Note: the PDK is modified. The flow below ran on IHP SG13G2 with a modified .lib file, in which the cells' delays, pin capacitances and power were randomly rescaled. The results are therefore not those of the original IHP SG13G2. The other PDK files (.lef, .gds, wire RC) are unchanged.

File: config.mk
export PLATFORM = ihp-sg13g2
export DESIGN_NAME = morse_rx_flat
export DESIGN_NICKNAME = d
export VERILOG_FILES = /design/src/rtl/morse_rx_if.sv /design/src/rtl/morse_rx.sv /design/src/flat_wrapper.sv
export SDC_FILE = /design/constraint.sdc
export NUM_CORES = 1
export LEC_CHECK = 0
export ABC_CLOCK_PERIOD_IN_PS = 1900
export BUFFER_PORTS_ARGS = -buffer_cell sg13g2_buf_2
export CAP_MARGIN = 10
export CORE_UTILIZATION = 55
export CTS_BUF_LIST = sg13g2_buf_16
export DETAILED_ROUTE_END_ITERATION = 7
export LIB_FILES = /design/modified/sg13g2_stdcell_typ_1p20V_25C.lib
export PLACE_DENSITY = 0.75
export SLEW_MARGIN = 10
export SYNTH_ARGS = -nofsm -noshare
export SYNTH_HDL_FRONTEND = slang
export SYNTH_SLANG_ARGS = --single-unit
File: constraint.sdc
create_clock -name clk -period 1.9 [get_ports clk]
set_clock_uncertainty 0.1 [all_clocks]
set_input_delay 0.38 -clock clk [delete_from_list [all_inputs] [get_ports clk]]
set_output_delay 0.38 -clock clk [all_outputs]
set_load 0.005 [all_outputs]
File: src/rtl/morse_rx_if.sv
// Symbol-in / character-out bundle for the Morse receiver.
// The master side drives symbols and observes decoded characters.
// The slave side is the receiver itself.
interface morse_rx_if;
   logic       sym_valid;
   logic [1:0] ditDah_in;
   logic [7:0] char_out;
   logic       char_valid;
   logic       char_err;
   logic       busy;

   modport master (
      output sym_valid,
      output ditDah_in,
      input  char_out,
      input  char_valid,
      input  char_err,
      input  busy
   );

   modport slave (
      input  sym_valid,
      input  ditDah_in,
      output char_out,
      output char_valid,
      output char_err,
      output busy
   );
endinterface

File: src/rtl/morse_rx.sv
// Morse symbol receiver: collects dit/dah elements, decodes them to ASCII on
// a letter or word gap, and emits a single space after words.
// Element encoding inside the pattern register: dit = 0, dah = 1.
// The oldest element sits at bit (count-1), the newest at bit 0.
module morse_rx #(
   parameter int MAX_ELEM = 5
) (
   input  logic       clk,
   input  logic       rst_n,
   morse_rx_if.slave  bus
);

   // The table covers patterns up to five elements, so the pattern register
   // is never narrower than that even for a small MAX_ELEM.
   localparam int PAT_W = (MAX_ELEM > 5) ? MAX_ELEM : 5;
   localparam int CNT_W = $clog2(MAX_ELEM + 1);
   localparam logic [CNT_W-1:0] CNT_MAX = CNT_W'(MAX_ELEM);
   localparam logic [CNT_W-1:0] CNT_ONE = CNT_W'(1);

   localparam logic [1:0] SYM_LETTER_GAP = 2'b01;
   localparam logic [1:0] SYM_WORD_GAP   = 2'b10;
   localparam logic [7:0] ASCII_SPACE    = 8'h20;
   localparam logic [7:0] ASCII_QMARK    = 8'h3F;

   typedef enum logic [1:0] {
      ST_IDLE       = 2'b00,
      ST_COLLECT    = 2'b01,
      ST_EMIT_SPACE = 2'b10
   } state_t;

   state_t             r_state;
   logic [CNT_W-1:0]   r_cnt;
   logic [PAT_W-1:0]   r_pat;
   logic               r_ovf;
   logic               r_last_space;
   logic [7:0]         r_char_out;
   logic               r_char_valid;
   logic               r_char_err;
   logic               r_busy;

   logic               w_is_elem;
   logic               w_elem_bit;
   logic [8:0]         w_decoded;

   // Map a held pattern to {err, ascii}; anything not in the ITU table,
   // longer than five elements, empty, or overflowed becomes an error '?'.
   function automatic logic [8:0] decode_pattern(
      input logic [CNT_W-1:0] len,
      input logic [PAT_W-1:0] pat,
      input logic             ovf
   );
      logic [7:0] key;
      logic [8:0] res;
      res = {1'b1, ASCII_QMARK};
      key = {3'(len), pat[4:0]};
      if (ovf || (int'(len) > 5) || (int'(len) == 0)) begin
         res = {1'b1, ASCII_QMARK};
      end else begin
         case (key)
            8'b001_00000: res = {1'b0, 8'h45}; // E .
            8'b001_00001: res = {1'b0, 8'h54}; // T -
            8'b010_00001: res = {1'b0, 8'h41}; // A .-
            8'b010_00000: res = {1'b0, 8'h49}; // I ..
            8'b010_00011: res = {1'b0, 8'h4D}; // M --
            8'b010_00010: res = {1'b0, 8'h4E}; // N -.
            8'b011_00100: res = {1'b0, 8'h44}; // D -..
            8'b011_00110: res = {1'b0, 8'h47}; // G --.
            8'b011_00101: res = {1'b0, 8'h4B}; // K -.-
            8'b011_00111: res = {1'b0, 8'h4F}; // O ---
            8'b011_00010: res = {1'b0, 8'h52}; // R .-.
            8'b011_00000: res = {1'b0, 8'h53}; // S ...
            8'b011_00001: res = {1'b0, 8'h55}; // U ..-
            8'b011_00011: res = {1'b0, 8'h57}; // W .--
            8'b100_01000: res = {1'b0, 8'h42}; // B -...
            8'b100_01010: res = {1'b0, 8'h43}; // C -.-.
            8'b100_00010: res = {1'b0, 8'h46}; // F ..-.
            8'b100_00000: res = {1'b0, 8'h48}; // H ....
            8'b100_00111: res = {1'b0, 8'h4A}; // J .---
            8'b100_00100: res = {1'b0, 8'h4C}; // L .-..
            8'b100_00110: res = {1'b0, 8'h50}; // P .--.
            8'b100_01101: res = {1'b0, 8'h51}; // Q --.-
            8'b100_00001: res = {1'b0, 8'h56}; // V ...-
            8'b100_01001: res = {1'b0, 8'h58}; // X -..-
            8'b100_01011: res = {1'b0, 8'h59}; // Y -.--
            8'b100_01100: res = {1'b0, 8'h5A}; // Z --..
            8'b101_11111: res = {1'b0, 8'h30}; // 0 -----
            8'b101_01111: res = {1'b0, 8'h31}; // 1 .----
            8'b101_00111: res = {1'b0, 8'h32}; // 2 ..---
            8'b101_00011: res = {1'b0, 8'h33}; // 3 ...--
            8'b101_00001: res = {1'b0, 8'h34}; // 4 ....-
            8'b101_00000: res = {1'b0, 8'h35}; // 5 .....
            8'b101_10000: res = {1'b0, 8'h36}; // 6 -....
            8'b101_11000: res = {1'b0, 8'h37}; // 7 --...
            8'b101_11100: res = {1'b0, 8'h38}; // 8 ---..
            8'b101_11110: res = {1'b0, 8'h39}; // 9 ----.
            default:      res = {1'b1, ASCII_QMARK};
         endcase
      end
      return res;
   endfunction

   // 2'b00 and 2'b11 are the only element codes; dah is the set bit.
   assign w_is_elem  = (bus.ditDah_in[1] == bus.ditDah_in[0]);
   assign w_elem_bit = bus.ditDah_in[1];
   assign w_decoded  = decode_pattern(r_cnt, r_pat, r_ovf);

   assign bus.char_out   = r_char_out;
   assign bus.char_valid = r_char_valid;
   assign bus.char_err   = r_char_err;
   assign bus.busy       = r_busy;

   // Receiver FSM: element collection, decode on gaps, queued space emission.
   always_ff @(posedge clk or negedge rst_n) begin
      if (!rst_n) begin
         r_state      <= ST_IDLE;
         r_cnt        <= '0;
         r_pat        <= '0;
         r_ovf        <= 1'b0;
         r_last_space <= 1'b1;
         r_char_out   <= 8'h00;
         r_char_valid <= 1'b0;
         r_char_err   <= 1'b0;
         r_busy       <= 1'b0;
      end else begin
         r_char_valid <= 1'b0;
         case (r_state)
            ST_IDLE: begin
               if (bus.sym_valid) begin
                  if (w_is_elem) begin
                     r_pat   <= {{(PAT_W-1){1'b0}}, w_elem_bit};
                     r_cnt   <= CNT_ONE;
                     r_ovf   <= 1'b0;
                     r_state <= ST_COLLECT;
                     r_busy  <= 1'b1;
                  end else if (bus.ditDah_in == SYM_WORD_GAP) begin
                     // Suppress repeated spaces between words.
                     if (!r_last_space) begin
                        r_char_out   <= ASCII_SPACE;
                        r_char_err   <= 1'b0;
                        r_char_valid <= 1'b1;
                        r_last_space <= 1'b1;
                     end else begin
                        r_last_space <= r_last_space;
                     end
                  end else begin
                     r_state <= ST_IDLE;
                  end
               end else begin
                  r_state <= ST_IDLE;
               end
            end

            ST_COLLECT: begin
               if (bus.sym_valid) begin
                  if (w_is_elem) begin
                     if (r_cnt == CNT_MAX) begin
                        r_ovf <= 1'b1;
                     end else begin
                        r_pat <= {r_pat[PAT_W-2:0], w_elem_bit};
                        r_cnt <= r_cnt + CNT_ONE;
                     end
                  end else begin
                     // Either gap flushes the held letter.
                     r_char_out   <= w_decoded[7:0];
                     r_char_err   <= w_decoded[8];
                     r_char_valid <= 1'b1;
                     r_last_space <= 1'b0;
                     r_pat        <= '0;
                     r_cnt        <= '0;
                     r_ovf        <= 1'b0;
                     if (bus.ditDah_in == SYM_LETTER_GAP) begin
                        r_state <= ST_IDLE;
                        r_busy  <= 1'b0;
                     end else begin
                        r_state <= ST_EMIT_SPACE;
                        r_busy  <= 1'b1;
                     end
                  end
               end else begin
                  r_state <= ST_COLLECT;
               end
            end

            ST_EMIT_SPACE: begin
               // Input is ignored for this one cycle.
               r_char_out   <= ASCII_SPACE;
               r_char_err   <= 1'b0;
               r_char_valid <= 1'b1;
               r_last_space <= 1'b1;
               r_state      <= ST_IDLE;
               r_busy       <= 1'b0;
            end

            default: begin
               r_state <= ST_IDLE;
               r_cnt   <= '0;
               r_pat   <= '0;
               r_ovf   <= 1'b0;
               r_busy  <= 1'b0;
            end
         endcase
      end
   end

endmodule

File: src/flat_wrapper.sv
// flat-port wrapper written by rule: the top's interface ports become plain ports
module morse_rx_flat 
#(
   parameter int MAX_ELEM = 5
)
  (clk, rst_n, bus_sym_valid, bus_ditDah_in, bus_char_out, bus_char_valid, bus_char_err, bus_busy);
  morse_rx_if bus_i ();
  input  logic clk;
  input  logic rst_n;
  input wire logic [$bits(bus_i.sym_valid)-1:0] bus_sym_valid;
  input wire logic [$bits(bus_i.ditDah_in)-1:0] bus_ditDah_in;
  output wire logic [$bits(bus_i.char_out)-1:0] bus_char_out;
  output wire logic [$bits(bus_i.char_valid)-1:0] bus_char_valid;
  output wire logic [$bits(bus_i.char_err)-1:0] bus_char_err;
  output wire logic [$bits(bus_i.busy)-1:0] bus_busy;
  assign bus_i.sym_valid = bus_sym_valid;
  assign bus_i.ditDah_in = bus_ditDah_in;
  assign bus_char_out = bus_i.char_out;
  assign bus_char_valid = bus_i.char_valid;
  assign bus_char_err = bus_i.char_err;
  assign bus_busy = bus_i.busy;
  morse_rx #(.MAX_ELEM(MAX_ELEM)) u_core (.clk(clk), .rst_n(rst_n), .bus(bus_i));
endmodule
File: ihp-sg13g2_excerpts/config.mk
# From ihp-sg13g2/config.mk (excerpt)
# A value set with ?= is a default, which the design's own settings replace.
export DONT_USE_CELLS += \
sg13g2_lgcp_1 \
sg13g2_sighold \
sg13g2_slgcp_1 \
sg13g2_dfrbp_2
export MIN_ROUTING_LAYER    ?= Metal2
export MAX_ROUTING_LAYER    ?= Metal5
File: ihp-sg13g2_excerpts/tech.lef
# From ihp-sg13g2/lef/sg13g2_tech.lef (excerpt)
LAYER Metal2
  TYPE ROUTING ;
  DIRECTION VERTICAL ;
  PITCH 0.48 ;
  WIDTH 0.20 ;
END Metal2
LAYER Metal3
  TYPE ROUTING ;
  DIRECTION HORIZONTAL ;
  PITCH 0.42 ;
  WIDTH 0.20 ;
END Metal3
LAYER Metal4
  TYPE ROUTING ;
  DIRECTION VERTICAL ;
  PITCH 0.48 ;
  WIDTH 0.20 ;
END Metal4
LAYER Metal5
  TYPE ROUTING ;
  DIRECTION HORIZONTAL ;
  PITCH 0.42 ;
  WIDTH 0.20 ;
END Metal5
# From ihp-sg13g2/lef/sg13g2_stdcell.lef (excerpt)
SITE CoreSite
  CLASS CORE ;
  SIZE 0.48 BY 3.78 ;
END CoreSite
File: ihp-sg13g2_excerpts/setRC.tcl
# From ihp-sg13g2/setRC.tcl (excerpt)
# Resistance in kohm and capacitance in pF, per um of wire. Final timing uses extracted values instead.
set_layer_rc -layer Metal2 -resistance 2.53519E-03 -capacitance 1.69121E-04
set_layer_rc -layer Metal3 -resistance 1.54329E-03 -capacitance 1.82832E-04
set_layer_rc -layer Metal4 -resistance 6.31424E-04 -capacitance 1.66454E-04
set_layer_rc -layer Metal5 -resistance 6.84051E-04 -capacitance 8.57431E-05
set_wire_rc -signal -resistance 2.07259E-03 -capacitance 1.73072E-04
set_wire_rc -clock -resistance 2.48603E-03 -capacitance 1.44812E-04
File: ihp-sg13g2_excerpts/modified/cells.lib
/* modified .lib: these are not the original PDK's values */
/* Excerpt of the modified library that the flow read. Cells: for some kinds of gate, the type with
   the most instances after synthesis of the first run. Some cells of the worst setup path after
   synthesis of the first run are included. Delay tables are given for some arcs of that path, cut
   to the rows and columns near its slews and loads. Where several tables fit an arc's edges, the
   slowest sets its delay; tables that set no delay on this path are left out. The other tables are
   samples, cut to their first index points. Everything else is left out. */
/* /design/modified/sg13g2_stdcell_typ_1p20V_25C.lib (modified) */
library (sg13g2_stdcell_typ_1p20V_25C) {
  delay_model : table_lookup;
  capacitive_load_unit (1,pf);
  leakage_power_unit : "1pW";
  time_unit : "1ns";
  voltage_unit : "1V";
  nom_voltage : 1.2;
  power_lut_template (POWER_7x7ds1) {
    variable_1 : input_transition_time;
    variable_2 : total_output_net_capacitance;
  }
  lu_table_template (TIMING_DELAY_7x7ds1) {
    variable_1 : input_net_transition;
    variable_2 : total_output_net_capacitance;
  }
  power_lut_template (passive_POWER_7x1ds1) {
    variable_1 : input_transition_time;
  }
  cell (sg13g2_a21oi_1) {
    area : 9.072;
    cell_leakage_power : 291.916;
    pin (Y) {
      direction : "output";
      function : "!((A1*A2)+B1)";
    }
    pin (A1) {
      direction : "input";
      capacitance : 0.0029235;
      rise_capacitance : 0.00289634;
      fall_capacitance : 0.00295066;
    }
    pin (A2) {
      direction : "input";
      capacitance : 0.00295801;
      rise_capacitance : 0.00300295;
      fall_capacitance : 0.00291307;
    }
    pin (B1) {
      direction : "input";
      capacitance : 0.00279194;
      rise_capacitance : 0.00286034;
      fall_capacitance : 0.00272356;
    }
  }
  cell (sg13g2_a22oi_1) {
    area : 10.8486;
    pin (Y) {
      direction : "output";
      function : "!((A1*A2)+(B1*B2))";
      timing () {
        related_pin : "B1";
        timing_sense : negative_unate;
        timing_type : combinational;
        when : "(A1 * !A2)";
        cell_fall (TIMING_DELAY_7x7ds1) {
          index_1 ("0.0186, 0.0966, 0.174");
          index_2 ("0.001, 0.0234");
          values ( \
            "0.0306458, 0.103368", \
            "0.0507576, 0.132425", \
            "0.0629847, 0.157058" \
          );
        }
      }
    }
    pin (A1) {
      direction : "input";
      capacitance : 0.0030105;
      rise_capacitance : 0.00298815;
      fall_capacitance : 0.00303285;
    }
    pin (A2) {
      direction : "input";
      capacitance : 0.00300282;
      rise_capacitance : 0.00305265;
      fall_capacitance : 0.002953;
    }
    pin (B1) {
      direction : "input";
      capacitance : 0.00294673;
      rise_capacitance : 0.0030798;
      fall_capacitance : 0.00281368;
    }
    pin (B2) {
      direction : "input";
      capacitance : 0.00292493;
      rise_capacitance : 0.00298643;
      fall_capacitance : 0.00286344;
    }
  }
  cell (sg13g2_and2_1) {
    area : 9.072;
    cell_leakage_power : 222.928;
    pin (X) {
      direction : "output";
      function : "(A*B)";
    }
    pin (A) {
      direction : "input";
      capacitance : 0.00294937;
      rise_capacitance : 0.00295147;
      fall_capacitance : 0.00294726;
    }
    pin (B) {
      direction : "input";
      capacitance : 0.0029419;
      rise_capacitance : 0.00300382;
      fall_capacitance : 0.00287998;
    }
  }
  cell (sg13g2_and3_1) {
    area : 12.7008;
    pin (X) {
      direction : "output";
      function : "(A*B*C)";
      timing () {
        related_pin : "A";
        timing_sense : positive_unate;
        timing_type : combinational;
        cell_rise (TIMING_DELAY_7x7ds1) {
          index_1 ("0.0186, 0.0966, 0.174, 0.3294");
          index_2 ("0.001, 0.0234");
          values ( \
            "0.0979914, 0.180404", \
            "0.132653, 0.215622", \
            "0.157885, 0.242527", \
            "0.194515, 0.281681" \
          );
        }
      }
    }
    pin (A) {
      direction : "input";
      capacitance : 0.00294144;
      rise_capacitance : 0.00293318;
      fall_capacitance : 0.00294968;
    }
    pin (B) {
      direction : "input";
      capacitance : 0.00291672;
      rise_capacitance : 0.00296557;
      fall_capacitance : 0.00286786;
    }
    pin (C) {
      direction : "input";
      capacitance : 0.00292608;
      rise_capacitance : 0.00298887;
      fall_capacitance : 0.00286329;
    }
  }
  cell (sg13g2_buf_2) {
    area : 9.072;
    pin (X) {
      direction : "output";
      function : "A";
      timing () {
        related_pin : "A";
        timing_sense : positive_unate;
        timing_type : combinational;
        cell_fall (TIMING_DELAY_7x7ds1) {
          index_1 ("0.0186, 0.0966");
          index_2 ("0.001, 0.0468");
          values ( \
            "0.0476172, 0.095603", \
            "0.0759164, 0.124916" \
          );
        }
      }
    }
    pin (A) {
      direction : "input";
      capacitance : 0.00227876;
      rise_capacitance : 0.00231681;
      fall_capacitance : 0.0022407;
    }
  }
  cell (sg13g2_buf_4) {
    area : 14.5152;
    cell_leakage_power : 826.517;
    pin (X) {
      direction : "output";
      function : "A";
    }
    pin (A) {
      direction : "input";
      capacitance : 0.00322087;
      rise_capacitance : 0.0033575;
      fall_capacitance : 0.00308425;
    }
  }
  cell (sg13g2_dfrbpq_1) {
    area : 48.9888;
    cell_leakage_power : 668.776;
    pin (Q) {
      direction : "output";
      function : "IQ";
      timing () {
        related_pin : "CLK";
        timing_sense : non_unate;
        timing_type : rising_edge;
        cell_rise (TIMING_DELAY_7x7ds1) {
          index_1 ("0.0186, 0.0966");
          index_2 ("0.001, 0.0234, 0.039");
          values ( \
            "0.14537, 0.206047, 0.246331", \
            "0.180311, 0.241523, 0.281915" \
          );
        }
      }
    }
    pin (CLK) {
      direction : "input";
      capacitance : 0.00318513;
      rise_capacitance : 0.00341475;
      fall_capacitance : 0.00291724;
      internal_power () {
        rise_power (passive_POWER_7x1ds1) {
          index_1 ("0.0186, 0.0966, 0.174");
          values ( \
            "0.00706995, 0.00682272, 0.00683962" \
          );
        }
      }
    }
    pin (D) {
      direction : "input";
      capacitance : 0.00163256;
      rise_capacitance : 0.00162096;
      fall_capacitance : 0.00164418;
    }
    pin (RESET_B) {
      direction : "input";
      capacitance : 0.00584966;
      rise_capacitance : 0.00586108;
      fall_capacitance : 0.00584014;
    }
    ff (IQ,IQN) {
      clear : "RESET_B'";
      clocked_on : "CLK";
      next_state : "D";
    }
  }
  cell (sg13g2_inv_1) {
    area : 5.4432;
    cell_leakage_power : 100.175;
    pin (Y) {
      direction : "output";
      function : "!(A)";
      timing () {
        related_pin : "A";
        timing_sense : negative_unate;
        timing_type : combinational;
        cell_rise (TIMING_DELAY_7x7ds1) {
          index_1 ("0.0186, 0.0966");
          index_2 ("0.001, 0.0234");
          values ( \
            "0.0246776, 0.101876", \
            "0.0478001, 0.152855" \
          );
        }
      }
    }
    pin (A) {
      direction : "input";
      capacitance : 0.00335492;
      rise_capacitance : 0.00341546;
      fall_capacitance : 0.00329438;
    }
  }
  cell (sg13g2_mux2_1) {
    area : 18.144;
    cell_leakage_power : 391.679;
    pin (X) {
      direction : "output";
      function : "(!S*A0)+(S*A1)";
      timing () {
        related_pin : "A0";
        timing_sense : positive_unate;
        timing_type : combinational;
        cell_rise (TIMING_DELAY_7x7ds1) {
          index_1 ("0.0186, 0.0966, 0.174");
          index_2 ("0.001, 0.0234");
          values ( \
            "0.080873, 0.153164", \
            "0.117227, 0.189858", \
            "0.141965, 0.215511" \
          );
        }
      }
    }
    pin (A0) {
      direction : "input";
      capacitance : 0.00286397;
      rise_capacitance : 0.0029077;
      fall_capacitance : 0.00282022;
    }
    pin (A1) {
      direction : "input";
      capacitance : 0.00297115;
      rise_capacitance : 0.00301471;
      fall_capacitance : 0.00292759;
    }
    pin (S) {
      direction : "input";
      capacitance : 0.00520182;
      rise_capacitance : 0.00524949;
      fall_capacitance : 0.00515415;
    }
  }
  cell (sg13g2_nand2_1) {
    area : 7.2576;
    cell_leakage_power : 95.8698;
    pin (Y) {
      direction : "output";
      function : "!(A*B)";
      timing () {
        related_pin : "B";
        timing_sense : negative_unate;
        timing_type : combinational;
        cell_fall (TIMING_DELAY_7x7ds1) {
          index_1 ("0.0966, 0.174");
          index_2 ("0.001, 0.0234, 0.039");
          values ( \
            "0.06447, 0.178265, 0.24789", \
            "0.0798889, 0.212068, 0.285122" \
          );
        }
      }
      internal_power () {
        related_pin : "B";
        rise_power (POWER_7x7ds1) {
          index_1 ("0.0186, 0.0966, 0.174");
          index_2 ("0.001, 0.0234, 0.039");
          values ( \
            "0.0017647, 0.00189817, 0.00187584", \
            "0.00162669, 0.00177502, 0.00177972", \
            "0.00173194, 0.00171923, 0.0017528" \
          );
        }
      }
    }
    pin (A) {
      direction : "input";
      capacitance : 0.00271277;
      rise_capacitance : 0.00275198;
      fall_capacitance : 0.00267357;
    }
    pin (B) {
      direction : "input";
      capacitance : 0.00279943;
      rise_capacitance : 0.00291027;
      fall_capacitance : 0.00268859;
    }
  }
  cell (sg13g2_nor2_1) {
    area : 7.2576;
    cell_leakage_power : 193.212;
    pin (Y) {
      direction : "output";
      function : "!(A+B)";
    }
    pin (A) {
      direction : "input";
      capacitance : 0.00383126;
      rise_capacitance : 0.00379535;
      fall_capacitance : 0.00386717;
    }
    pin (B) {
      direction : "input";
      capacitance : 0.00367802;
      rise_capacitance : 0.00377089;
      fall_capacitance : 0.00358513;
    }
  }
  cell (sg13g2_nor3_1) {
    area : 9.072;
    pin (Y) {
      direction : "output";
      function : "!(A+B+C)";
      timing () {
        related_pin : "B";
        timing_sense : negative_unate;
        timing_type : combinational;
        cell_rise (TIMING_DELAY_7x7ds1) {
          index_1 ("0.0186, 0.0966, 0.174");
          index_2 ("0.001, 0.0234");
          values ( \
            "0.101287, 0.383634", \
            "0.137006, 0.424429", \
            "0.159641, 0.461689" \
          );
        }
      }
    }
    pin (A) {
      direction : "input";
      capacitance : 0.00379383;
      rise_capacitance : 0.00374236;
      fall_capacitance : 0.00384529;
    }
    pin (B) {
      direction : "input";
      capacitance : 0.00380805;
      rise_capacitance : 0.00379594;
      fall_capacitance : 0.00382017;
    }
    pin (C) {
      direction : "input";
      capacitance : 0.00365244;
      rise_capacitance : 0.00374999;
      fall_capacitance : 0.00355489;
    }
  }
  cell (sg13g2_o21ai_1) {
    area : 9.072;
    cell_leakage_power : 188.694;
    pin (Y) {
      direction : "output";
      function : "!((A1+A2)*B1)";
      timing () {
        related_pin : "A1";
        timing_sense : negative_unate;
        timing_type : combinational;
        cell_rise (TIMING_DELAY_7x7ds1) {
          index_1 ("0.0186, 0.0966, 0.174");
          index_2 ("0.001, 0.0234, 0.039");
          values ( \
            "0.0554784, 0.18561, 0.274717", \
            "0.0791391, 0.212507, 0.301848", \
            "0.0945237, 0.235525, 0.325193" \
          );
        }
      }
      internal_power () {
        related_pin : "B1";
        rise_power (POWER_7x7ds1) {
          index_1 ("0.0186, 0.0966");
          index_2 ("0.001, 0.0234");
          values ( \
            "0.00138091, 0.00179967", \
            "0.00125586, 0.00160722" \
          );
        }
      }
    }
    pin (A1) {
      direction : "input";
      capacitance : 0.00310183;
      rise_capacitance : 0.00318705;
      fall_capacitance : 0.00301661;
    }
    pin (A2) {
      direction : "input";
      capacitance : 0.00307335;
      rise_capacitance : 0.00324534;
      fall_capacitance : 0.00290137;
    }
    pin (B1) {
      direction : "input";
      capacitance : 0.00295286;
      rise_capacitance : 0.00303565;
      fall_capacitance : 0.00287007;
    }
  }
  cell (sg13g2_or2_1) {
    area : 9.072;
    cell_leakage_power : 141.321;
    pin (X) {
      direction : "output";
      function : "(A+B)";
      timing () {
        related_pin : "B";
        timing_sense : positive_unate;
        timing_type : combinational;
        cell_fall (TIMING_DELAY_7x7ds1) {
          index_1 ("0.0966, 0.174");
          index_2 ("0.001, 0.0234");
          values ( \
            "0.162808, 0.253397", \
            "0.19409, 0.28677" \
          );
        }
      }
    }
    pin (A) {
      direction : "input";
      capacitance : 0.00239469;
      rise_capacitance : 0.00238552;
      fall_capacitance : 0.00240384;
    }
    pin (B) {
      direction : "input";
      capacitance : 0.00222821;
      rise_capacitance : 0.00227849;
      fall_capacitance : 0.00217791;
    }
  }
  cell (sg13g2_tielo) {
    area : 7.2576;
    cell_leakage_power : 115.118;
    pin (L_LO) {
      direction : "output";
      function : "0";
    }
  }
  cell (sg13g2_xnor2_1) {
    area : 14.5152;
    cell_leakage_power : 416.801;
    pin (Y) {
      direction : "output";
      function : "!(A^B)";
    }
    pin (A) {
      direction : "input";
      capacitance : 0.00612775;
      rise_capacitance : 0.00616393;
      fall_capacitance : 0.00609157;
    }
    pin (B) {
      direction : "input";
      capacitance : 0.00554626;
      rise_capacitance : 0.00556947;
      fall_capacitance : 0.00552304;
    }
  }
  cell (sg13g2_xor2_1) {
    area : 14.5152;
    pin (X) {
      direction : "output";
      function : "(A^B)";
      timing () {
        related_pin : "B";
        timing_sense : positive_unate;
        timing_type : combinational;
        when : "!A";
        cell_rise (TIMING_DELAY_7x7ds1) {
          index_1 ("0.0186, 0.0966");
          index_2 ("0.001, 0.0234");
          values ( \
            "0.085339, 0.231816", \
            "0.121041, 0.269993" \
          );
        }
      }
    }
    pin (A) {
      direction : "input";
      capacitance : 0.00626234;
      rise_capacitance : 0.00633688;
      fall_capacitance : 0.0061878;
    }
    pin (B) {
      direction : "input";
      capacitance : 0.00559781;
      rise_capacitance : 0.00568628;
      fall_capacitance : 0.00550935;
    }
  }
}
# results with the modified .lib
# After elaboration in Yosys (flattened, before gate mapping)
# Cells that the tools add are included.
# op_classes
bitwise_logic,1
n_mux,60
addsub,1
reduce_logical,11
magnitude_cmp,1
n_eq_ne,53
# op_table
cell,n
9-bit one-hot mux with 36 select lines,1
"8-bit equality test, second input constant",22
"8-bit by 7-bit equality test with 1-bit output, second input constant",12
8-bit 2-to-1 mux,6
1-bit 2-to-1 mux,27
5-bit 2-to-1 mux,5
8-bit one-hot mux with 3 select lines,1
"8-bit by 6-bit equality test with 1-bit output, second input constant",2
3-bit 2-to-1 mux,5
5-bit one-hot mux with 3 select lines,1
2-bit 2-to-1 mux,6
1-bit one-hot mux with 3 select lines,4
"2-bit inequality test, second input constant",5
5-bit AND reduction,2
9-bit 2-to-1 mux,1
"3-bit inequality test, second input constant",3
3-bit one-hot mux with 3 select lines,1
7-bit AND reduction,1
6-bit AND reduction,1
"2-bit by 1-bit equality test with 1-bit output, second input constant",2
"2-bit equality test, second input constant",2
"2-bit by 1-bit inequality test with 1-bit output, second input constant",2
"4-bit by 3-bit inequality test with 1-bit output, second input constant",1
2-bit one-hot mux with 2 select lines,1
12 further kinds,13
# totals
in_bits,5
reg_bits,23
elab_cells,136

# Longest topological paths before layout
# Gate-level depths: netlist of the first run.
# depth
word_depth,7
ltp_mapped,8

# Worst setup path before layout of the first run
# OpenSTA, ideal clock, no wires.
# synth_timing
path_type,in2reg
start,input port bus_ditDah_in[0]
end,register u_core.r_char_out[0] (netlist: u_core.bus.char_out[0])
path_buffers,1
required_ns,1.686
path_slack_ns,0.439
cell_stages,7
arrival_time_ns,1.247
cell_sequence,xor2_1 > nand2_1 > or2_1 > buf_2 > nor3_1 > and3_1 > a22oi_1
# synth_between
elab_chain_len,3
# synth_rtl
element,line_no,source
"start, declared",flat_wrapper.sv:11,input wire logic [$bits(bus_i.ditDah_in)-1:0] bus_ditDah_in;
2-bit equality test / 1-bit equality test (equally long branches),"morse_rx.sv:135, morse_rx.sv:103",
2-bit by 1-bit inequality test with 1-bit output (no source line) / 2-bit inequality test (equally long branches),-,
7-bit AND reduction (no source line) (*),-,
"end signal, assigned",morse_rx.sv:164,r_char_out <= w_decoded[7:0];
"end, declared",morse_rx.sv:36,logic [7:0] r_char_out;
# Every way passes the cells marked *; elsewhere a longest branch is shown, timed or not.
# A chain may end at the register's enable or synchronous reset.

# Final worst setup path of the first run
# layout_timing
start,input port bus_ditDah_in[1]
end,register u_core.r_char_out[0] (netlist: u_core.bus.char_out[0])
# Same word-level chain as after synthesis.

# Use of the excerpt's cells after synthesis of the first run
# synth_cell_usage
cell,n,total_area_um2
nand2_1,26,188.7
o21ai_1,23,208.7
dfrbpq_1,22,1077.8
a21oi_1,20,181.4
inv_1,14,76.2
a22oi_1,12,130.2
nor2_1,11,79.8
nor3_1,7,63.5
buf_4,6,87.1
or2_1,5,45.4
and2_1,4,36.3
buf_2,4,36.3
xnor2_1,3,43.5
and3_1,3,38.1
mux2_1,2,36.3
xor2_1,2,29.0
tielo,1,7.3
other types (17),69,841.9
all cells,234,3207.4

# Slew, load and delay along the worst setup path after synthesis of the first run
# OpenSTA, ideal clock, no wires.
# synth_path_start
path_type,in2reg
port_arrival_ns,0.3800
# synth_path_arcs
cell,arc,edge_in_out,in_slew_ns,fanout,load_pF,arc_delay_ns
xor2_1,B->X,rise->rise,0.0000,5,0.0139,0.1610
nand2_1,B->Y,rise->fall,0.1618,4,0.0120,0.1410
or2_1,B->X,fall->fall,0.1012,1,0.0022,0.1697
buf_2,A->X,fall->fall,0.0379,6,0.0232,0.0780
nor3_1,B->Y,fall->rise,0.0377,1,0.0029,0.1345
and3_1,A->X,rise->rise,0.1125,1,0.0031,0.1456
a22oi_1,B1->Y,rise->fall,0.0377,1,0.0016,0.0377
# synth_capture
arrival_time_ns,1.2475
required_ns,1.6863
path_slack_ns,0.4388

# results with the modified .lib
==> reports/metrics.cfg, run 1 <==
[status]
outcome = finished clean

[logic_synthesis]
synthCells = 234
yosysSeqAreaShare_pct = 33.60
synth-seq-cells = 22
syn_area_um2 = 3208
synth_cell_types = 34
yosys_warnings = 1
syn_area_per_cell_um2 = 13.71
syn_nets = 239
synth_ff_type = dfrbpq_1

[setup_path]
end_kind = register
path_max_fanout = 6
start_kind = primary input
ff2ff_setup_slack_ns = 0.29
crit_start = bus_ditDah_in[1]
critPathArrivalTime_ns = 1.56
cp.required_ns = 1.78
r2r_start = u_core.r_pat[3]$_DFFE_PN0P_
path_class = in -> reg

[die]
die_w_um = 111.4
nWellTaps = 0
dieArea_um2 = 12400
pin_count = 16
fp.dieH_um = 111.4
initial_core_util_pct = 58.89
core_um2 = 5447
fp-row-count = 19

[layout]
diodes = 0
drive_above_1_share_pct = 9.231
fin_nets = 265
fill_cells = 288
multi_input_area_um2 = 1724
syn2layout_area_growth_pct = 7.183
seq_area_um2 = 1078

[clocking]
tritoncts = done
cts_max_level = 2
cts_max_path_buffers = 2
path_clk_slew_ns = 0.02
holdBufCountCts = 0
cts.sinks = 22
root_buffer = buf_16
ctsResizeCount = 0
cts_made_buffers = 5
cts_setup_buffers = 0
clk_latency_ns = 0.10

[global_route]
grt_use_total_pct = 7.123
antenna_found_initial = 0
grt_max_degree = 9
grt_pass1_wl_mm = 9.914
grt_pass1_vias = 1689
overflow = 0

[sta]
max_freq_ghz = 0.5971
rsz0062_at_grt = no
finalHoldViolCount = 0
worst_hold_slack_ns = 0.1599
relSlewSlack_pct = 86.23
fin_crit_ns = 1.675
final_max_slew_viol_count = 0
drv_fanout = 0
setup_viol = 0
worst_pin_slew_ns = 0.3453
tns_ns = 0
fin_crit_sh_pct = 88.15

[route]
route.metal3.wl_mm = 2.599
wl_per_cell_um = 22.78
viasPerCell = 6.565
wl_metal4_um = 406
drt_wl_total_mm = 5.922
ant_nets = 0
initialDrtViolationCount = 136
wl_metal2_mm = 2.916
firstDrtPassIters = 4
drc = 0
num_vias = 1707

[power_and_ir_drop]
power_density_nw_per_um2 = 447.6
power.total_mw = 1.539
vdd_ir_drop_max_mv = 2.310
p_leak_nw = 277.3

[min_path]
hp-class = reg -> reg
hp-start = u_core.r_ovf$_DFFE_PN0P_

[place]
io_buffers = 14
gp_congestion = 0.4477
place_hpwl_mm = 4.608

[flow_run]
maxCapViolations = 0

## area by class of cell
class                           instances  area share (%)
Sequential cell                        22           31.35
Inverter                               14           2.216
Tie cell                                1          0.2111
Multi-Input combinational cell        176           50.13
Timing Repair Buffer                   40           9.182
Clock buffer                            5           6.596
Clock inverter                          2          0.3166
## synth_stat cells (all sizes together), types with 2 or more instances
library cell | count | share of area (%)
and2 | 4 | 1.1
buf | 21 | 10
or3 | 2 | 0.79
a22oi | 12 | 4.1
o21ai | 23 | 6.5
and3 | 3 | 1.2
mux2 | 2 | 1.1
nand2 | 26 | 5.9
nor2b | 10 | 3.1
nand3b | 6 | 2.4
inv | 14 | 2.4
or2 | 5 | 1.4
nor3 | 7 | 2.0
or4 | 2 | 0.91
dfrbpq | 22 | 34
xor2 | 2 | 0.91
nand2b | 6 | 1.7
nor4 | 3 | 1.7
a21oi | 20 | 5.7
a21o | 3 | 1.2
nor2 | 12 | 2.8
nand3 | 13 | 3.7
xnor2 | 3 | 1.4
nand4 | 10 | 3.4
## cells by family after synthesis
family	count (synthesis)	synth area share, %
flip-flops	22	33.60
buffers and inverters	35	12.45
XOR/XNOR	5	2.263
multiplexers	2	1.131
AO/OA/AOI/OAI	59	17.86
AND/OR/NAND/NOR	110	32.47
other	1	0.2263
## path summary, 6_finish.rpt
path / endpoint / cells after the start
hold reg to reg: u_core.r_ovf$_DFFE_PN0P_ / 2
setup reg to reg: u_core.bus.char_out[6]$_DFFE_PN0P_ / 6
max in group asynchronous: u_core.r_pat[2]$_DFFE_PN0P_ / 2
min in group asynchronous: u_core.r_state[1]$_DFFE_PN0P_ / 1
setup / recovery: u_core.bus.char_out[0]$_DFFE_PN0P_ / 7
hold / removal: u_core.r_ovf$_DFFE_PN0P_ / 2
## state kept, by name (all words and copies together), names as in the netlist
signal / flops
u_core.bus.char_out: 7
u_core.r_pat: 5
u_core.r_cnt: 3
u_core.r_state: 2
u_core.bus.busy: 1
u_core.bus.char_err: 1
u_core.bus.char_valid: 1
u_core.r_last_space: 1
u_core.r_ovf: 1
## where the power goes
part | switching, mW | internal [mW]
Combinational | 0.254 | 0.171
Clock | 0.147 | 0.425
Sequential | 0.0478 | 0.493
Total | 0.449 | 1.09
## routing by layer
metal,part of all wire [%],global-route usage [%],vias to the layer above
Metal5,0,0,-
Metal4,6.9,0.1167,0
Metal3,44,10.37,61
Metal2,49,19.14,761
Metal1,-,-,885
## stage by stage
stage	std cells	utilization, %	area, um2	setup WS, ns
final	260	63.12	3438	0.2252
after global routing	260	63.12	3438	0.09304
after CTS	260	63.12	3438	0.2559
after detailed placement	253	58.76	3201	0.1541
after global placement	253	58.76	3201	0.2447
after floorplan	234	-	3208	0.4388
## worst max-delay path, stage by stage
cell     delay, ns
buf_2         0.06
xor2_1        0.24
nand2_1       0.19
or2_1         0.29
nor3_1        0.19
and3_1        0.17
a22oi_1       0.04
## layout by cell type (no fill, tap or decap), drive strengths merged, types with 4 or more instances in the layout
master	count
nand4	10
nand2b	6
or2	5
nor2	12
dfrbpq	22
and2	4
a22oi	12
nor2b	10
inv	16
nand2	26
nand3	13
nand3b	6
buf	45
nor3	7
a21oi	20
o21ai	23
Note: power is estimated with default switching activity, not from simulation.
==> run 2: changes to the inputs <==
--- a/config.mk
+++ b/config.mk
@@ -13,6 +13,7 @@
 export DETAILED_ROUTE_END_ITERATION = 7
 export LIB_FILES = /design/modified/sg13g2_stdcell_typ_1p20V_25C.lib
 export PLACE_DENSITY = 0.75
+export REMOVE_ABC_BUFFERS = 1
 export SLEW_MARGIN = 10
 export SYNTH_ARGS = -nofsm -noshare
 export SYNTH_HDL_FRONTEND = slang
# results with the modified .lib
==> reports/metrics.cfg, run 2 (synthesized netlist as in run 1, its figures left out) <==
[status]
outcome = finished clean  ; unchanged

[sta]
finalHoldViolCount = 0  ; unchanged
relSlewSlack_pct = 84.77  ; was 86.23%
fin_crit_ns = 1.604  ; was 1.675 ns
fin_crit_sh_pct = 84.40  ; was 88.15%
worst_pin_slew_ns = 0.3818  ; was 0.3453 ns
setup_ws_ns = 0.2964  ; was 0.2252 ns
drv_fanout = 0  ; unchanged
max_freq_ghz = 0.6236  ; was 0.5971 GHz
worst_hold_slack_ns = 0.1522  ; was 0.1599 ns
final_max_slew_viol_count = 0  ; unchanged
rsz0062_at_grt = no  ; unchanged
setup_viol = 0  ; unchanged
tns_ns = 0  ; unchanged

[clocking]
cts_max_path_buffers = 2  ; unchanged
clk_latency_ns = 0.10  ; about the same
cts_made_buffers = 5  ; unchanged
path_clk_slew_ns = 0.02  ; about the same
ctsResizeCount = 0  ; unchanged
cts_max_level = 2  ; unchanged
cts.sinks = 22  ; unchanged
root_buffer = buf_16  ; unchanged
tritoncts = done  ; unchanged
holdBufCountCts = 0  ; unchanged
cts_setup_buffers = 0  ; unchanged

[power_and_ir_drop]
switching_power_uw = 446.2  ; was 449.2 uW
power_density_nw_per_um2 = 443.5  ; was 447.6 nW/um2
switching_share_pct = 28.98  ; was 29.19%
intPower_mw = 1.093  ; was 1.090 mW
p_leak_nw = 277.2  ; was 277.3 nW
power_frac_clock_pct = 37.2  ; about the same
seq_power_share_pct = 35.0  ; was 35.2%
p_comb_share_pct = 27.7  ; was 27.6%
vdd_ir_drop_max_mv = 9.815  ; was 2.310 mV

[setup_path]
cp_top_family = simple AND/OR/NAND/NOR gates  ; unchanged
path_max_fanout = 8  ; was 6
crit_path_max_incr_delay_ns = 0.31  ; was 0.29 ns
r2r.worst_path.cells = 7  ; was 6
critPathBufInv = 1  ; unchanged
end_kind = register  ; unchanged
crit_cells = 7  ; unchanged
crit_chain = nor2b_2 > buf_1 > and4_1 > nand3b_1 > nor4_2 > nor4_2 > a21o_1  ; was buf_2 > xor2_1 > nand2_1 > or2_1 > nor3_1 > and3_1 > a22oi_1
path_class = reg -> reg  ; was in -> reg
start_kind = register  ; was primary input
critPathArrivalTime_ns = 1.50  ; was 1.56 ns
slowest_stage = nor4_2  ; was or2_1
cp_common_cell = nor4_2
cp.required_ns = 1.79  ; was 1.78 ns

[global_route]
grt_pass1_wl_mm = 10.02  ; was 9.914 mm
grt_max_degree = 9  ; unchanged
antenna_found_initial = 0  ; unchanged
grt_pass1_vias = 1741  ; was 1689
busiest_layer = Metal2  ; unchanged
grtUsagemetal4_pct = 0  ; was 0.1167%
overflow = 0  ; unchanged
grt_use_total_pct = 7.006  ; was 7.123%
grt.metal2_usage_pct = 18.44  ; was 19.14%
grtUsagemetal3_pct = 10.58  ; was 10.37%

[die]
pin_count = 16  ; unchanged
core_um2 = 5447  ; unchanged
dieArea_um2 = 12400  ; unchanged
die_w_um = 111.4  ; unchanged
initial_core_util_pct = 58.89  ; unchanged
nWellTaps = 0  ; unchanged
fp-row-count = 19  ; unchanged
fp.dieH_um = 111.4  ; unchanged

[layout]
final_core_utilization_pct = 63.72  ; was 63.12%
final_common_cell = buf_1
diodes = 0  ; unchanged
fin_nets = 269  ; was 265
drive_above_1_share_pct = 9.848  ; was 9.231%
fill_cells = 291  ; was 288
stdcell_area_um2 = 3471  ; was 3438 um2
seq_area_um2 = 1078  ; unchanged
final_cell_mix = buf_1, nand2_1, o21ai_1  ; was nand2_1, buf_1, o21ai_1
multi_input_area_um2 = 1724  ; unchanged
largest_reg_flops = 7  ; unchanged
syn2layout_area_growth_pct = 8.201  ; was 7.183%

[route]
wl_per_cell_um = 21.98  ; was 22.78 um
num_vias = 1699  ; was 1707
initialDrtViolationCount = 135  ; was 136
firstDrtPassIters = 4  ; unchanged
drc = 0  ; unchanged
drt_wl_total_mm = 5.803  ; was 5.922 mm
viasPerCell = 6.436  ; was 6.565
wl_metal4_um = 313  ; was 406 um
ant_nets = 0  ; unchanged
wl_metal2_mm = 2.920  ; was 2.916 mm
route.metal3.wl_mm = 2.569  ; was 2.599 mm

[place]
io_buffers = 14  ; unchanged
place_hpwl_mm = 4.582  ; was 4.608 mm
placed_area_um2 = 3233  ; was 3201 um2
dp_slack_ns = 0.2065  ; was 0.1541 ns
gp_congestion = 0.4466  ; was 0.4477

[flow_run]
maxCapViolations = 0  ; unchanged

[min_path]
hold_depth = 2  ; unchanged
hp-class = reg -> reg  ; unchanged

run 2: cell types whose count changed in the layout (fill, tap and decap cells not counted), sizes merged:
cell / change
buf: +4
run 2: worst paths after layout:
| kind | startpoint | slack, ns | to |
|---|---|---|---|
| max | u_core.r_cnt[2]$_DFFE_PN0P_ | 0.30 | u_core.bus.char_out[6]$_DFFE_PN0P_ |
| min | u_core.r_ovf$_DFFE_PN0P_ | 0.15 | u_core.r_ovf$_DFFE_PN0P_ |
| max reg2reg | u_core.r_cnt[2]$_DFFE_PN0P_ | 0.30 | u_core.bus.char_out[6]$_DFFE_PN0P_ |
| min reg2reg | u_core.r_ovf$_DFFE_PN0P_ | 0.15 | u_core.r_ovf$_DFFE_PN0P_ |
| max in group asynchronous | rst_n | 0.93 | u_core.bus.char_out[3]$_DFFE_PN0P_ |
| min in group asynchronous | rst_n | 0.39 | u_core.r_pat[2]$_DFFE_PN0P_ |
run 2: final cells by class:
cell class	instances	area share, %
clock buffers	5	6.534
clock inverters	2	0.3136
inverters	14	2.196
multi-input cells	176	49.66
flip-flops and latches	22	31.05
tie cells	1	0.2091
repair buffers	44	10.04
run 2: power by group through the flow:
| stage | Clock [mW] | Combinational (mW) | Sequential, mW |
|---|---|---|---|
| finish | 0.573 | 0.427 | 0.539 |
| global route | 0.604 | 0.485 | 0.550 |
| CTS | 0.581 | 0.426 | 0.541 |
| detailed placement | 0 | 0.424 | 0.544 |
| global placement | 0 | 0.423 | 0.542 |
| floorplan | 0 | 0.223 | 0.560 |
run 2: metrics by stage:
step	power (mW)	std cells
floorplan	0.7833	213
global placement	0.9641	257
detailed placement	0.9678	257
CTS	1.549	264
global route	1.640	264
finish	1.539	264
run 2: worst min-delay path, cell delays in order, from the launching register on:
cell      delay (ns)
dfrbpq_1        0.16
a21oi_1         0.04
a21oi_1         0.02
run 2: layer usage:
layer   up-vias  share of wire [%]
Metal2      748                 50
Metal5        -                  0
Metal1      894                  -
Metal3       57                 44
Metal4        0                5.4
==> run 3: changes to the inputs <==
--- a/config.mk
+++ b/config.mk
@@ -5,14 +5,14 @@
 export SDC_FILE = /design/constraint.sdc
 export NUM_CORES = 1
 export LEC_CHECK = 0
-export ABC_CLOCK_PERIOD_IN_PS = 1900
+export ABC_CLOCK_PERIOD_IN_PS = 1300
 export BUFFER_PORTS_ARGS = -buffer_cell sg13g2_buf_2
 export CAP_MARGIN = 10
 export CORE_UTILIZATION = 55
 export CTS_BUF_LIST = sg13g2_buf_16
 export DETAILED_ROUTE_END_ITERATION = 7
 export LIB_FILES = /design/modified/sg13g2_stdcell_typ_1p20V_25C.lib
-export PLACE_DENSITY = 0.75
+export PLACE_DENSITY = 0.78
 export REMOVE_ABC_BUFFERS = 1
 export SLEW_MARGIN = 10
 export SYNTH_ARGS = -nofsm -noshare
==> constraint.sdc (replaced) <==
create_clock -name clk -period 1.3 [get_ports clk]
set_clock_uncertainty 0.1 [all_clocks]
set_input_delay 0.26 -clock clk [delete_from_list [all_inputs] [get_ports clk]]
set_output_delay 0.26 -clock clk [all_outputs]
set_load 0.005 [all_outputs]
# results with the modified .lib
==> reports/metrics.cfg, run 3 (synthesized netlist as in run 1, its figures left out) <==
[status]
outcome = complete, but fails checks  ; was finished clean
violations = setup timing

[route]
ant_nets = 0  ; unchanged
drt_wl_total_mm = 7.537  ; was 5.803 mm
wl_metal2_mm = 3.637  ; was 2.920 mm
initialDrtViolationCount = 180  ; was 135
route.metal3.wl_mm = 3.029  ; was 2.569 mm
viasPerCell = 6.331  ; was 6.436
num_vias = 2140  ; was 1699
drc = 0  ; unchanged
wl_per_cell_um = 22.30  ; was 21.98 um
wl_metal4_um = 851  ; was 313 um
firstDrtPassIters = 4  ; unchanged

[die]
die_w_um = 111.4  ; unchanged
nWellTaps = 0  ; unchanged
initial_core_util_pct = 58.89  ; unchanged
dieArea_um2 = 12400  ; unchanged
fp.dieH_um = 111.4  ; unchanged
core_um2 = 5447  ; unchanged
pin_count = 16  ; unchanged
fp-row-count = 19  ; unchanged

[layout]
final_common_cell = buf_1  ; unchanged
fin_nets = 343  ; was 269
drive_above_1_share_pct = 20.12  ; was 9.848%
syn2layout_area_growth_pct = 30.37  ; was 8.201%
diodes = 0  ; unchanged
largest_reg_flops = 7  ; unchanged
final_cell_mix = buf_1, buf_2, nand2_1  ; was buf_1, nand2_1, o21ai_1
final_cells = 338  ; was 264

[place]
placed_cells = 310  ; was 257
place_hpwl_mm = 5.478  ; was 4.582 mm
gp_congestion = 0.4664  ; was 0.4466
dp_slack_ns = -0.1452  ; was 0.2065 ns
io_buffers = 14  ; unchanged

[power_and_ir_drop]
vdd_ir_drop_max_mv = 8.253  ; was 9.815 mV
power_density_nw_per_um2 = 590.9  ; was 443.5 nW/um2
power.total_mw = 2.471  ; was 1.539 mW
p_leak_nw = 223.5  ; was 277.2 nW

[setup_path]
path_max_fanout = 6  ; was 8
end_kind = register  ; unchanged
ff2ff_setup_slack_ns = -0.12  ; was 0.30 ns
crit_chain = nor2_2 > buf_2 > and4_1 > nand3b_1 > buf_2 > nor4_2 > buf_2 > nor4_2 > buf_2 > a21o_1  ; was nor2b_2 > buf_1 > and4_1 > nand3b_1 > nor4_2 > nor4_2 > a21o_1
path_class = reg -> reg  ; unchanged
cp.required_ns = 1.19  ; was 1.79 ns
r2r_start = u_core.r_pat[3]$_DFFE_PN0P_  ; was u_core.r_cnt[2]$_DFFE_PN0P_
crit_path_max_incr_delay_ns = 0.21  ; was 0.31 ns
slowest_stage = nor4_2  ; unchanged
start_kind = register  ; unchanged
r2r-end = u_core.bus.char_out[6]$_DFFE_PN0P_  ; unchanged
r2r.worst_path.cells = 10  ; was 7
cp_common_cell = buf_2  ; was nor4_2
critPathArrivalTime_ns = 1.32  ; was 1.50 ns

[global_route]
grt_pass1_wl_mm = 11.84  ; was 10.02 mm
grt_pass1_vias = 1934  ; was 1741
grt_max_degree = 9  ; unchanged
overflow = 0  ; unchanged
grt_use_total_pct = 8.263  ; was 7.006%
antenna_found_initial = 0  ; unchanged

[min_path]
hold_depth = 2  ; unchanged
hp-start = u_core.r_ovf$_DFFE_PN0P_  ; unchanged
hp-class = reg -> reg  ; unchanged
hold_end = u_core.r_ovf$_DFFE_PN0P_  ; unchanged

[clocking]
cts_made_buffers = 5  ; unchanged
cts_max_path_buffers = 2  ; unchanged
cts_max_level = 2  ; unchanged
clk_latency_ns = 0.10  ; about the same
holdBufCountCts = 0  ; unchanged
root_buffer = buf_16  ; unchanged
path_clk_slew_ns = 0.02  ; about the same
cts.sinks = 22  ; unchanged
tritoncts = done  ; unchanged

[sta]
relSlewSlack_pct = 89.02  ; was 84.77%
fin_crit_sh_pct = 109.6  ; was 84.40%
setup_ws_ns = -0.1243  ; was 0.2964 ns
fin_crit_ns = 1.424  ; was 1.604 ns
finalHoldViolCount = 0  ; unchanged
drv_fanout = 0  ; unchanged
rsz0062_at_grt = yes  ; was no
final_max_slew_viol_count = 0  ; unchanged
worst_pin_slew_ns = 0.2753  ; was 0.3818 ns
max_freq_ghz = 0.7021  ; was 0.6236 GHz
setup_viol = 8  ; was 0
worst_hold_slack_ns = 0.1440  ; was 0.1522 ns
tns_ns = -0.5011  ; was 0 ns

[flow_run]
maxCapViolations = 0  ; unchanged

[run 3: cell types whose count changed in the layout (fill, tap and decap cells not counted), moves of 4 or more]
cell / change
nor2_1: -4
buf_2: +18
nor3_1: -4
buf_4: +4
dfrbpq_1: -4
dfrbpq_2: +4
nor2_2: +4
buf_1: +50
nor3_2: +4
[run 3: area by class of cell]
type,instances,area [um2]
Clock buffer,5,226.8
Inverter,14,78.02
Clock inverter,2,10.89
Tie cell,1,7.258
Timing Repair Buffer,118,979.8
Fill cell,227,1265
Multi-Input combinational cell,176,1794
Sequential cell,22,1085
[run 3: metal layers]
metal | GRT usage [%] | part of all wire (%) | vias to the layer above
Metal1 | - | - | 1039
Metal2 | 22.33 | 48 | 938
Metal3 | 11.89 | 40 | 161
Metal4 | 0.1945 | 11 | 2
Metal5 | 0 | 0.24 | -
[run 3: worst max path at each step]
| stage | start | end | depth (start not counted) |
|---|---|---|---|
| final | u_core.r_pat[3]$_DFFE_PN0P_ | u_core.bus.char_out[6]$_DFFE_PN0P_ | 10 |
| after global routing | u_core.r_cnt[1]$_DFFE_PN0P_ | u_core.bus.char_out[6]$_DFFE_PN0P_ | 10 |
| after CTS | u_core.r_cnt[1]$_DFFE_PN0P_ | u_core.bus.char_out[6]$_DFFE_PN0P_ | 10 |
| after detailed placement | u_core.r_cnt[1]$_DFFE_PN0P_ | u_core.bus.char_out[6]$_DFFE_PN0P_ | 7 |
| after global placement | u_core.r_cnt[1]$_DFFE_PN0P_ | u_core.bus.char_out[6]$_DFFE_PN0P_ | 7 |
| after floorplan | u_core.r_pat[3]$_DFFE_PN0P_ | u_core.bus.char_out[6]$_DFFE_PN0P_ | 6 |
[run 3: what timing repair did]
action                                 in CTS  in global routing
setup endpoints to repair                   8                 14
setup buffers                              12                 12
resized for setup                          14                 17
endpoints found under the hold margin       0                  0
cloned                                      0                  0
pin swaps                                   9                 14
[run 3: worst max-delay path: cells and delay by family, from the launching register on]
kind | cells | cell delay, ns
compound gates | 1 | 0.05
simple gates | 5 | 0.63
flops | 1 | 0.18
buf+inv | 4 | 0.36
[run 3: power breakdown]
group | internal, mW | switching [mW] | total (mW)
clock | 0.622 | 0.214 | 0.835
sequential | 0.722 | 0.0613 | 0.784
combinational | 0.382 | 0.471 | 0.852
total | 1.73 | 0.746 | 2.47
[run 3: through the flow]
step	area [um2]	utilization, %
detailed placement	3638	66.79
finish	4182	76.78
CTS	4030	73.98
global placement	3638	66.79
floorplan	2885	-
global route	4182	76.78
